File: src/rtl/led_code_sched.sv
// led_code_sched
// ---------------------------------------------------------------------------
// Shares one front-panel LED between four status requesters. Every active
// requester gets a blink code, and requester i shows i+1 blinks followed by
// a dark gap. When no requester is active, the LED shows a 1 Hz heartbeat.
// All sequencing advances on a slot tick derived from the system clock.
//
// Parameters
//   P_CLK_FREQ_HZ : system clock frequency in Hz
//   P_TICK_HZ     : slot tick rate in Hz (even, >= 2)
//   P_GAP_SLOTS   : dark slots after each code (>= 1)
//
// Ports
//   clk       : system clock (only clock used)
//   rst       : synchronous reset, active-high
//   req[3:0]  : level status requests, bit 0 has the highest priority
//   led       : LED drive, 1 = lit
//   grant[3:0]: one-hot index of the code being shown, 0 when idle/heartbeat
//   code_done : one-cycle pulse when a code sequence finishes
//
// All outputs are registered, so there is no combinational path from req.
// ---------------------------------------------------------------------------
module led_code_sched #(
  parameter int P_CLK_FREQ_HZ = 100000000,
  parameter int P_TICK_HZ     = 8,
  parameter int P_GAP_SLOTS   = 4
) (
  input  logic       clk,
  input  logic       rst,
  input  logic [3:0] req,
  output logic       led,
  output logic [3:0] grant,
  output logic       code_done
);

  // Terminal counts and counter widths. Each width is the ceiling log2 of
  // the count range, clamped to one bit so degenerate settings still build.
  localparam int N_TICK  = P_CLK_FREQ_HZ / P_TICK_HZ;
  localparam int HB_HALF = P_TICK_HZ / 2;
  localparam int TICK_W  = (N_TICK > 1) ? $clog2(N_TICK) : 1;
  localparam int HB_W    = (HB_HALF > 1) ? $clog2(HB_HALF) : 1;
  localparam int GAP_W   = (P_GAP_SLOTS > 1) ? $clog2(P_GAP_SLOTS) : 1;

  localparam logic [TICK_W-1:0] TICK_LAST = TICK_W'(N_TICK - 1);
  localparam logic [TICK_W-1:0] TICK_ONE  = TICK_W'(1);
  localparam logic [HB_W-1:0]   HB_LAST   = HB_W'(HB_HALF - 1);
  localparam logic [HB_W-1:0]   HB_ONE    = HB_W'(1);
  localparam logic [GAP_W-1:0]  GAP_LAST  = GAP_W'(P_GAP_SLOTS - 1);
  localparam logic [GAP_W-1:0]  GAP_ONE   = GAP_W'(1);

  typedef enum logic [1:0] {
    S_IDLE,
    S_BLINK_ON,
    S_BLINK_OFF,
    S_GAP
  } state_t;

  state_t             state_q;
  logic [TICK_W-1:0]  tick_cnt_q;
  logic [TICK_W-1:0]  tick_cnt_d;
  logic               tick;
  logic [HB_W-1:0]    hb_cnt_q;
  logic [GAP_W-1:0]   gap_cnt_q;
  logic [1:0]         blinks_left_q;
  logic               led_q;
  logic [3:0]         grant_q;
  logic               code_done_q;

  logic [1:0]         win_idx;
  logic [3:0]         win_onehot;

  // Slot prescaler: tick is high for exactly one clock every N_TICK clocks,
  // in the cycle where the counter sits at its terminal value.
  always_comb begin
    tick       = (tick_cnt_q == TICK_LAST);
    tick_cnt_d = tick ? '0 : (tick_cnt_q + TICK_ONE);
  end

  always_ff @(posedge clk) begin
    if (rst) begin
      tick_cnt_q <= '0;
    end else begin
      tick_cnt_q <= tick_cnt_d;
    end
  end

  // Strict priority arbiter: the lowest set request bit wins. Only sampled
  // by the FSM in IDLE on a tick, so a running code is never preempted.
  always_comb begin
    win_idx    = 2'd0;
    win_onehot = 4'b0000;
    if (req[0]) begin
      win_idx    = 2'd0;
      win_onehot = 4'b0001;
    end else if (req[1]) begin
      win_idx    = 2'd1;
      win_onehot = 4'b0010;
    end else if (req[2]) begin
      win_idx    = 2'd2;
      win_onehot = 4'b0100;
    end else if (req[3]) begin
      win_idx    = 2'd3;
      win_onehot = 4'b1000;
    end
  end

  // Code sequencer. blinks_left holds the number of further blinks after
  // the one currently showing, so winner index w yields w+1 blinks.
  // code_done defaults low every cycle and is only raised on the final gap
  // tick, which makes it a single-cycle pulse aligned with grant clearing.
  always_ff @(posedge clk) begin
    if (rst) begin
      state_q       <= S_IDLE;
      hb_cnt_q      <= '0;
      gap_cnt_q     <= '0;
      blinks_left_q <= 2'd0;
      led_q         <= 1'b0;
      grant_q       <= 4'b0000;
      code_done_q   <= 1'b0;
    end else begin
      code_done_q <= 1'b0;
      if (tick) begin
        case (state_q)
          S_IDLE: begin
            if (req != 4'b0000) begin
              grant_q       <= win_onehot;
              blinks_left_q <= win_idx;
              led_q         <= 1'b1;
              state_q       <= S_BLINK_ON;
            end else if (hb_cnt_q == HB_LAST) begin
              led_q    <= ~led_q;
              hb_cnt_q <= '0;
            end else begin
              hb_cnt_q <= hb_cnt_q + HB_ONE;
            end
          end
          S_BLINK_ON: begin
            led_q   <= 1'b0;
            state_q <= S_BLINK_OFF;
          end
          S_BLINK_OFF: begin
            if (blinks_left_q == 2'd0) begin
              gap_cnt_q <= '0;
              state_q   <= S_GAP;
            end else begin
              blinks_left_q <= blinks_left_q - 2'd1;
              led_q         <= 1'b1;
              state_q       <= S_BLINK_ON;
            end
          end
          S_GAP: begin
            led_q <= 1'b0;
            if (gap_cnt_q == GAP_LAST) begin
              code_done_q <= 1'b1;
              grant_q     <= 4'b0000;
              hb_cnt_q    <= '0;
              state_q     <= S_IDLE;
            end else begin
              gap_cnt_q <= gap_cnt_q + GAP_ONE;
            end
          end
          default: begin
            state_q <= S_IDLE;
          end
        endcase
      end
    end
  end

  assign led       = led_q;
  assign grant     = grant_q;
  assign code_done = code_done_q;

endmodule

File: config.mk
export PLATFORM = ihp-sg13g2
export DESIGN_NAME = led_code_sched
export DESIGN_NICKNAME = d
export VERILOG_FILES = /design/src/rtl/led_code_sched.sv
export SDC_FILE = /design/constraint.sdc
export NUM_CORES = 1
export LEC_CHECK = 0
export BUFFER_PORTS_ARGS = -buffer_cell sg13g2_buf_2
export CAP_MARGIN = 10
export CORE_MARGIN = 25
export CORE_UTILIZATION = 60
export DETAILED_ROUTE_END_ITERATION = 12
export PLACE_DENSITY = 0.79
export SETUP_SLACK_MARGIN = 0.2
export SYNTH_ARGS = -nofsm -noshare
export SYNTH_HDL_FRONTEND = slang
export SYNTH_SLANG_ARGS = --single-unit
File: constraint.sdc
create_clock -name clk -period 1.62 [get_ports clk]
set_input_delay 0.243 -clock clk [delete_from_list [all_inputs] [get_ports clk]]
set_output_delay 0.243 -clock clk [all_outputs]
set_load 0.02 [all_outputs]
-- Word-level counts from Yosys, hierarchy flattened
Cells that the tools add are included.
- output and inout bits: 6
- input port bits: 6
- flip-flop bits (word level): 38
- equal/unequal tests: 13
- muxes and demuxes: 29
- bitwise logic cells: 3
- reduce and logical (&&, ||, !) cells: 15
- add/sub/neg operators: 4
- operators with widths (cell ; count):
    $mux W2 ; 13
    $add A24 B1 Y24 const B ; 1
    $eq A24 B24 Y1 const B ; 1
    $mux W4 ; 6
    $reduce_and A4 Y1 ; 4
    $ne A2 B2 Y1 const B ; 6
    $pmux W2 S2 ; 3
    $eq A2 B2 Y1 const B ; 4
    $pmux W2 S4 ; 1
    $pmux W4 S2 ; 1
    $reduce_and A3 Y1 ; 2
    $reduce_bool A2 Y1 ; 3
    $add A2 B1 Y2 const B ; 2
    $logic_not A2 Y1 ; 2
    $mux W1 ; 4
    $reduce_bool A4 Y1 ; 1
    $reduce_or A2 Y1 ; 2
    $ne A3 B3 Y1 const B ; 1
    $not A1 Y1 ; 3
    $pmux W1 S3 ; 1
    $reduce_or A3 Y1 ; 1
    $eq A2 B1 Y1 const B ; 1
    $sub A2 B1 Y2 const B ; 1

-- Logic depth before layout (Yosys ltp)
Gate-level depths: netlist of the first run.
- depth after elaboration: 6
- gate-level depth with buffers: 8

-- Least setup slack after synthesis of the first run
Ideal clock, no wire load.
- path kind: register to register
- start: register tick_cnt_q[12]
- end: register led_q, in the netlist led
- path buffers: 1
- required time: 1482 ps
- period minus slack after synthesis: 1182 ps
- stages on the path, launching flop included: 7
- setup slack: 438 ps
- arrival time: 1044 ps
- path through: dfrbpq_1 > nand4_1 > nor4_2 > and4_2 > buf_8 > nand3_1 > a221oi_1
- word-level cells in the longest chain between the ends: 2
- RTL lines (item ; RTL line ; source):
    start, declared ; 59 ; logic [TICK_W-1:0] tick_cnt_q;
    start signal, assigned ; 83 ; tick_cnt_q <= tick_cnt_d;
    $eq A24 B24 Y1 ; 75 ; tick = (tick_cnt_q == TICK_LAST);
    $reduce_and A3 Y1 (no source line) ; n/a ;
    end signal, assigned ; 131 ; led_q <= ~led_q;
    end, declared ; 65 ; logic led_q;
No other way between the ends.
A chain may end at the register's enable or synchronous reset.

-- Final worst setup path of the first run
- start: register tick_cnt_q[12]
- end: register tick_cnt_q[23]
- word-level cells in the longest chain between the ends: 2
- elaborated cells between the ends (all ways): 3
- RTL lines (item):
    parallel branches: the longest is 2 deep, another holds $add A24 B1 Y24
Several ways; the timed one is not identified.

==> results of run 1 <==
[routing by layer]
metal,routed length (um),track usage [%],part of all wire (%),vias up
Metal2,3230,13.7,56,724
Metal1,-,-,-,893
Metal5,0,0,0,-
Metal3,2360,7.56,41,25
Metal4,129,0,2.3,0
[final cells by class]
class | instances | area (um^2)
timing repair buffer | 35 | 294
clock buffer | 9 | 131
inverter | 11 | 59.9
clock inverter | 2 | 10.9
multi-input combinational | 159 | 1650
fill | 275 | 1560
tie | 38 | 276
sequential | 38 | 1860
[what timing repair did]
item | CTS | global route
resized for setup | 0 | 4
pin swaps | 1 | 6
endpoints found under the setup margin | 13 | 30
setup buffers | 2 | 8
[critical path: stages, from the launching register on]
cell and delay (ns):
dfrbpq_1 0.23, nand4_1 0.20, buf_1 0.11, buf_1 0.07, nor4_2 0.14, buf_2 0.14
nand4_1 0.15, xor2_1 0.13, nor2_1 0.07
[registers in the layout (all words and copies together), names as in the netlist]
signal	flops
grant	4
state_q	2
hb_cnt_q	2
blinks_left_q	2
led	1
tick_cnt_q	24
gap_cnt_q	2
code_done	1
[worst max path at each step]
stage,start,end,cells past startpoint
6_report,tick_cnt_q[12],tick_cnt_q[23],8
2_1_floorplan,tick_cnt_q[12],led,6
5_1_grt,tick_cnt_q[13],tick_cnt_q[23],8
3_3_place_gp,tick_cnt_q[12],led,6
4_1_cts,tick_cnt_q[10],led,6
3_5_place_dp,tick_cnt_q[12],led,6
[where the power goes]
group | switching, mW | internal (mW)
registers | 0.00425 | 1.27
clock network | 0.210 | 0.207
logic | 0.0300 | 0.0125
[stage by stage]
step	setup WS, ns	hold slack, ns	std cells	cell area (um^2)	utilization, %
after global routing	0.185	0.148	292	4280	73.2
after global placement	0.236	0.294	271	4020	68.8
after floorplan	0.438	0.280	256	3920	-
final	0.260	0.170	292	4280	73.2
after detailed placement	0.176	0.296	271	4020	68.8
after CTS	0.205	0.158	284	4180	71.6
[cells by family (layout without fill, tap and decap cells)]
kind of cell	after synthesis	after routing	share of synthesized area, %
other cells	1	38	0.199
flops	38	38	51.0
buf+inv	21	57	4.38
simple gates	104	104	26.7
compound gates	32	32	8.60
xor+xnor	23	23	9.15
[layout by cell type (no fill, tap or decap), types with 2 or more instances in the layout]
cell and instances:
a21o_1 2, buf_4 11, nor4_2 3, buf_2 14
o21ai_1 11, nor4_1 3, tiehi 38, nand4_1 16
nand2_1 13, dfrbpq_1 38, a21oi_1 16, buf_1 19
nand3b_1 2, and2_1 7, xor2_1 16, nor2_1 30
a221oi_1 3, nand2b_1 3, nand3_1 13, or4_1 2
nor2b_1 2, xnor2_1 7, inv_1 13, nor3_2 2
==> flow_summary_export.csv, run 1 <==
group,metric,value,unit
cells_and_area,antenna_cells,0,
worst_setup_path,r2r_cells,8,
yosys,synth.most_common_cell,"dfrbpq_1",
placed_design,port_buffers,11,
grt,grt_max_degree,9,
worst_setup_path,r2r-end,"tick_cnt_q[23]",
yosys,synthCells,219,
worst_setup_path,r2r_slack,0.26,ns
cells_and_area,drive_gt1_share,11.3,%
grt,antenna_found_initial,0,
worst_setup_path,start_kind,"flip-flop",
yosys,synth.area.top_cells,"dfrbpq_1 (51%), xor2_1 (6.4%), nor2_1 (6.0%), nand4_1 (4.8%), a21oi_1 (4.0%)",
cts,cts_tree,"built",
timing,fanout_violations,0,
cts,cts.sinks,38,
die,fp.coreArea,5840,um^2
timing,slew_headroom,84.0,%
min_path,hold_path_end,"state_q[0]",
yosys,synth-seq-cells,38,
worst_setup_path,worst-endpoint-arrival,1.46,ns
die,start_util,62.5,%
drt,wl_per_cell,19.6,um
drt,drtPass1Iterations,4,
yosys,synth_common_cells,"dfrbpq_1 (38), nor2_1 (30), a21oi_1 (16), nand4_1 (16), xor2_1 (16)",
drt,antenna_left,0,
power_and_ir_drop,report.power.total,1.74,mW
status,status,"completed",
run,maxCapViolCount,0,
cts,cts_buffers,9,
worst_setup_path,criticalPathCategory,"flip-flop to flip-flop",
die,placementRows,20,
timing,worst_pin_slew,0.402,ns
drt,route.detailed.drc,0,
grt,grtUsageTotal,5.12,%
die,die-area,16400,um^2
yosys,ys_seq_area_share,51.0,%
worst_setup_path,cp.required,1.72,ns
drt,viasPerCell,5.62,
cts,cts_buffer_depth,2,
timing,skew,0.00330,ns
cts,ctsHoldBuffers,0,
yosys,synth_top_area_share,51.0,%
timing,max_freq,735,MHz
yosys,avgSynthCellArea,16.7,um^2
yosys,synth_cell_types,31,
cells_and_area,area_growth,17.3,%
yosys,ys.flop_type,"dfrbpq_1",
cts,clock_latency,0.22,ns
cts,htree_levels,3,
placed_design,dp.final_hpwl,4300,um
worst_setup_path,crit_fanout,7,
power_and_ir_drop,leakagePower,114,nW
min_path,hp-class,"input pin to flip-flop",
drt,drt_iter0_drc,71,
min_path,hold_start,"rst",
die,die-width,128,um
cells_and_area,nNetsFinal,298,
placed_design,gp_congestion,0.502,
cts,cts.clk_slew.worst_paths,0.04,ns
yosys,yosysTopAreaCell,"dfrbpq_1",
yosys,synth_area,3650,um^2
grt,grt_pass1_wl,9320,um
worst_setup_path,r2r_start,"tick_cnt_q[12]",
timing,period_minus_slack,1.36,ns
power_and_ir_drop,powerDensity,406,nW/um^2
timing,setup_viol,0,
yosys,ys_warn_count,1,
timing,period_share,83.9,%
die,taps,0,
grt,grt_overflow,0,
grt,grt_pass1_vias,1621,
timing,grt_setup_unrepaired,"false",
drt,num_vias,1642,
timing,finalHoldViolations,0,
timing,maxSlewViolCount,0,
cts,clock_tree.root_cell,"buf_4",
min_path,worstHoldPathCells,2,
die,die_h,128,um
power_and_ir_drop,ir_worst_vdd,0.00222,V
timing,setup-tns-final,0,ns
drt,drt_wl_total,5710,um
worst_setup_path,endpoint_kind,"flip-flop",
die,io_pins,12,
No activity file was read; power rests on OpenSTA's default activity.
==> run 2, diff against run 1 <==
- clock period: 1.62 -> 1.4 ns (I/O delays scaled with it)
==> flow_summary_export.csv, run 2 (synthesized netlist as in run 1, its figures left out) <==
group,metric,value,unit
timing,finalWorstSetupSlack,0.179,ns
timing,fanout_violations,0,
placed_design,port_buffers,11,
die,die-area,16400,um^2
drt,drt_wl_total,5890,um
timing,grt_setup_unrepaired,"true",
status,status,"completed",
cells_and_area,largest_register_ffs,24,
die,fp.coreArea,5840,um^2
drt,route.detailed.drc,0,
cts,htree_levels,3,
cells_and_area,layout_commonest_cell,"tiehi",
cts,cts_buffer_depth,2,
worst_setup_path,r2r_start,"tick_cnt_q[13]",
worst_setup_path,r2r-end,"led",
power_and_ir_drop,powerDensity,442,nW/um^2
cts,ctsHoldBuffers,0,
cells_and_area,regMostFlops,"tick_cnt_q",
placed_design,gp_congestion,0.499,
drt,metal4WireLength,238,um
timing,period_minus_slack,1.22,ns
grt,grt_max_degree,9,
worst_setup_path,cp.required,1.47,ns
timing,setup-tns-final,0,ns
timing,max_freq,819,MHz
cts,clock_tree.root_cell,"buf_4",
grt,grtUsageTotal,5.12,%
placed_design,placed_area,4060,um^2
worst_setup_path,criticalPathCategory,"flip-flop to flip-flop",
timing,finalHoldViolations,0,
cts,cts_buffers,9,
worst_setup_path,worst-endpoint-arrival,1.29,ns
worst_setup_path,crit_fanout,6,
cts,cts_tree,"built",
die,taps,0,
cells_and_area,drive_gt1_share,19.2,%
cts,clock_latency,0.22,ns
die,placementRows,20,
grt,antenna_found_initial,0,
worst_setup_path,start_kind,"flip-flop",
die,die-width,128,um
run,maxCapViolCount,0,
worst_setup_path,endpoint_kind,"flip-flop",
drt,viasPerCell,5.43,
min_path,hold_start,"rst",
timing,period_share,87.2,%
timing,setup_viol,0,
grt,grt_pass1_vias,1668,
drt,num_vias,1694,
cells_and_area,nNetsFinal,318,
cells_and_area,area_growth,25.2,%
power_and_ir_drop,leakagePower,104,nW
drt,metal2_length,3370,um
timing,skew,0.00657,ns
cells_and_area,antenna_cells,0,
cts,cts.clk_slew.worst_paths,0.04,ns
die,io_pins,12,
timing,slew_headroom,90.9,%
timing,worst_pin_slew,0.227,ns
worst_setup_path,r2r_slack,0.18,ns
min_path,hold_path_end,"blinks_left_q[0]",
cells_and_area,final_area,4570,um^2
power_and_ir_drop,ir_worst_vdd,0.00380,V
worst_setup_path,r2r_cells,6,
die,start_util,62.5,%
min_path,hp-class,"input pin to flip-flop",
drt,route.metal3.wl,2280,um
grt,grt_pass1_wl,9500,um
die,die_h,128,um
cts,cts.sinks,38,
drt,wl_per_cell,18.9,um
drt,highest_layer,"Metal4",
drt,drt_iter0_drc,155,
drt,drtPass1Iterations,4,
grt,grt_overflow,0,
cells_and_area,final_cell_mix,"tiehi (38), nor2_1 (30), dfrbpq_1 (28)",
timing,maxSlewViolCount,0,
drt,antenna_left,0,
placed_design,dp_slack,0.0658,ns
min_path,worstHoldPathCells,2,
placed_design,dp.final_hpwl,4290,um
-- run 2: area by class of cell --
type / instances / area [um^2]
Inverter: 11 / 59.9
Multi-Input combinational cell: 159 / 1670
Sequential cell: 38 / 1880
Tie cell: 38 / 276
Fill cell: 247 / 1280
Clock inverter: 2 / 10.9
Clock buffer: 9 / 131
Timing Repair Buffer: 55 / 544
-- run 2: how the worst max path moves through the flow --
stage / from / to / slack [ns]
5_1_grt: tick_cnt_q[13] / led / 0.1
6_report: tick_cnt_q[13] / led / 0.18
4_1_cts: tick_cnt_q[10] / grant[3] / 0.16
3_5_place_dp: tick_cnt_q[13] / grant[3] / 0.07
3_3_place_gp: tick_cnt_q[13] / grant[3] / 0.1
2_1_floorplan: tick_cnt_q[12] / led / 0.22
-- run 2: per-stage QoR --
stage                     hold slack (ns)  utilization, %  power (mW)  cells
after global routing                0.132            78.2        2.08    312
after detailed placement            0.296            69.5        1.54    276
after global placement              0.290            69.5        1.54    276
after floorplan                     0.263               -        1.53    256
after CTS                           0.137            74.5        2.02    299
final                               0.151            78.2        2.02    312
-- run 2: layer usage --
metal   track usage, %  up-vias
Metal4               0        0
Metal5               0        -
Metal3            7.47       42
Metal1               -      935
Metal2            13.8      717
-- run 2: what timing repair did --
action,4_1_cts,5_1_grt
pin swaps,11,18
setup buffers,12,13
gates resized for setup,17,20
cloned,0,0
setup endpoints to repair,36,35
-- run 2: power by group --
| group | internal, mW | total (mW) | switching [mW] |
|---|---|---|---|
| logic | 0.0247 | 0.0654 | 0.0407 |
| clock network | 0.240 | 0.474 | 0.234 |
| registers | 1.48 | 1.48 | 0.00242 |
-- run 2: worst max-delay path: stages (launching register included) --
cell	delay, ns
dfrbpq_2	0.21
nand4_1	0.17
nor4_2	0.16
and4_2	0.24
buf_8	0.09
nand3_1	0.07
a221oi_1	0.15
==> run 3, diff against run 2 <==
- CTS_CLUSTER_DIAMETER: not set -> 40
- MAX_ROUTING_LAYER: not set -> Metal4
- SETUP_SLACK_MARGIN: 0.2 -> 0.3
==> flow_summary_export.csv, run 3 (synthesized netlist as in run 1, its figures left out) <==
group,metric,value,unit
power_and_ir_drop,ir_worst_vdd,0.00377,V
run,maxCapViolCount,0,
cells_and_area,largest_register_ffs,24,
placed_design,dp.final_hpwl,4160,um
die,die-area,16400,um^2
cts,cts_buffer_depth,2,
cells_and_area,area_growth,31.1,%
worst_setup_path,r2r_cells,8,
die,fp.coreArea,5840,um^2
timing,skew,0.00815,ns
worst_setup_path,endpoint_kind,"flip-flop",
worst_setup_path,r2r_start,"tick_cnt_q[13]",
worst_setup_path,r2r-end,"gap_cnt_q[1]",
timing,slew_headroom,90.8,%
placed_design,gp_congestion,0.593,
grt,grt_max_degree,9,
grt,antenna_found_initial,0,
drt,antenna_left,0,
grt,grt_pass1_vias,1802,
cells_and_area,regMostFlops,"tick_cnt_q",
timing,setup_viol,0,
worst_setup_path,cp-startpoint,"tick_cnt_q[13]",
cells_and_area,final_area,4780,um^2
drt,wl_per_cell,19.6,um
cells_and_area,drive_gt1_share,27.8,%
cells_and_area,fillers,225,
cts,cts_tree,"built",
cts,clock_tree.root_cell,"buf_4",
worst_setup_path,crit_cells,8,
worst_setup_path,start_kind,"flip-flop",
placed_design,port_buffers,11,
worst_setup_path,critical_path.slowest_cell,"dfrbpq_2",
drt,drt_wl_total,6350,um
cells_and_area,utilization,81.9,%
grt,grtUsageTotal,7.96,%
drt,drtPass1Iterations,4,
timing,setup-tns-final,0,ns
drt,viasPerCell,5.56,
timing,finalHoldViolations,0,
timing,finalWorstSetupSlack,0.119,ns
worst_setup_path,worst-endpoint-arrival,1.39,ns
timing,period_minus_slack,1.28,ns
placed_design,dp_cells,277,
grt,grt_pass1_wl,10400,um
timing,period_share,91.5,%
timing,grt_setup_unrepaired,"true",
timing,holdWs,0.207,ns
timing,max_freq,780,MHz
timing,maxSlewViolCount,0,
worst_setup_path,path_cells,"nand4_1 -> buf_2 -> nor4_2 -> buf_2 -> nand4_1 -> buf_4 -> or4_1 -> a21oi_2",
worst_setup_path,crit_fanout,5,
die,placementRows,20,
cts,ctsHoldBuffers,0,
worst_setup_path,r2r_slack,0.12,ns
cts,cts.clk_slew.worst_paths,0.05,ns
placed_design,placed_area,4080,um^2
die,die-width,128,um
cts,cts.sinks,38,
power_and_ir_drop,report.power.total,2.09,mW
worst_setup_path,cp_top_family,"simple AND/OR/NAND/NOR gates",
cells_and_area,layout_commonest_cell,"tiehi",
cts,htree_levels,3,
worst_setup_path,cpPeakStageDelay,0.19,ns
worst_setup_path,crit_end,"gap_cnt_q[1]",
drt,route.detailed.drc,0,
worst_setup_path,cp_num_buf_inv,3,
power_and_ir_drop,powerDensity,437,nW/um^2
timing,worst_pin_slew,0.230,ns
die,die_h,128,um
cts,cts_buffers,9,
status,status,"completed",
placed_design,dp_slack,0.0140,ns
die,io_pins,12,
cts,clock_latency,0.23,ns
die,taps,0,
cells_and_area,final_cell_mix,"tiehi (38), buf_1 (35), dfrbpq_1 (27)",
grt,grt_overflow,0,
timing,fanout_violations,0,
drt,num_vias,1802,
power_and_ir_drop,leakagePower,97.3,nW
min_path,hp-class,"input pin to flip-flop",
cells_and_area,nNetsFinal,325,
drt,drt_iter0_drc,76,
cells_and_area,antenna_cells,0,
worst_setup_path,criticalPathCategory,"flip-flop to flip-flop",
die,start_util,62.5,%
worst_setup_path,cp.required,1.50,ns
cells_and_area,instances_no_fill,324,
-- run 3: area by class of cell --
cell class | instances | area (um^2) | share of cell area (%)
inverter | 11 | 59.9 | 1.25
timing repair buffer | 62 | 626 | 13.1
sequential | 38 | 1880 | 39.3
tie | 38 | 276 | 5.77
clock buffer | 14 | 167 | 3.49
clock inverter | 2 | 10.9 | 0.228
multi-input combinational | 159 | 1760 | 36.8
-- run 3: worst min path at each step --
stage          slack, ns  cells after the start           from             to
2_1_floorplan       0.26                      1  tick_cnt_q[0]  tick_cnt_q[0]
3_3_place_gp        0.27                      1  tick_cnt_q[0]  tick_cnt_q[0]
3_5_place_dp        0.28                      1  tick_cnt_q[0]  tick_cnt_q[0]
4_1_cts             0.19                      3         req[0]       grant[0]
5_1_grt             0.19                      3         req[0]       grant[0]
6_report            0.21                      3         req[2]       grant[2]
-- run 3: worst min-delay path, stage by stage --
cell	delay [ns]
buf_2	0.07
nand3_1	0.05
a21oi_1	0.06
-- run 3: power breakdown --
group / switching [mW] / total [mW] / internal [mW]
registers: 0.00198 / 1.48 / 1.48
logic: 0.0455 / 0.0731 / 0.0275
clock network: 0.259 / 0.539 / 0.280
-- run 3: routing by layer --
metal | vias up | track usage [%] | routed length, um
Metal5 | - | - | 0
Metal3 | 51 | 8.04 | 2540
Metal2 | 793 | 15.8 | 3600
Metal1 | 958 | - | -
Metal4 | 0 | 0 | 202
-- run 3: timing repair --
item | 4_1_cts | 5_1_grt
pin swaps | 26 | 27
gates resized for setup | 33 | 27
endpoints found under the setup margin | 37 | 37
setup buffers | 23 | 8
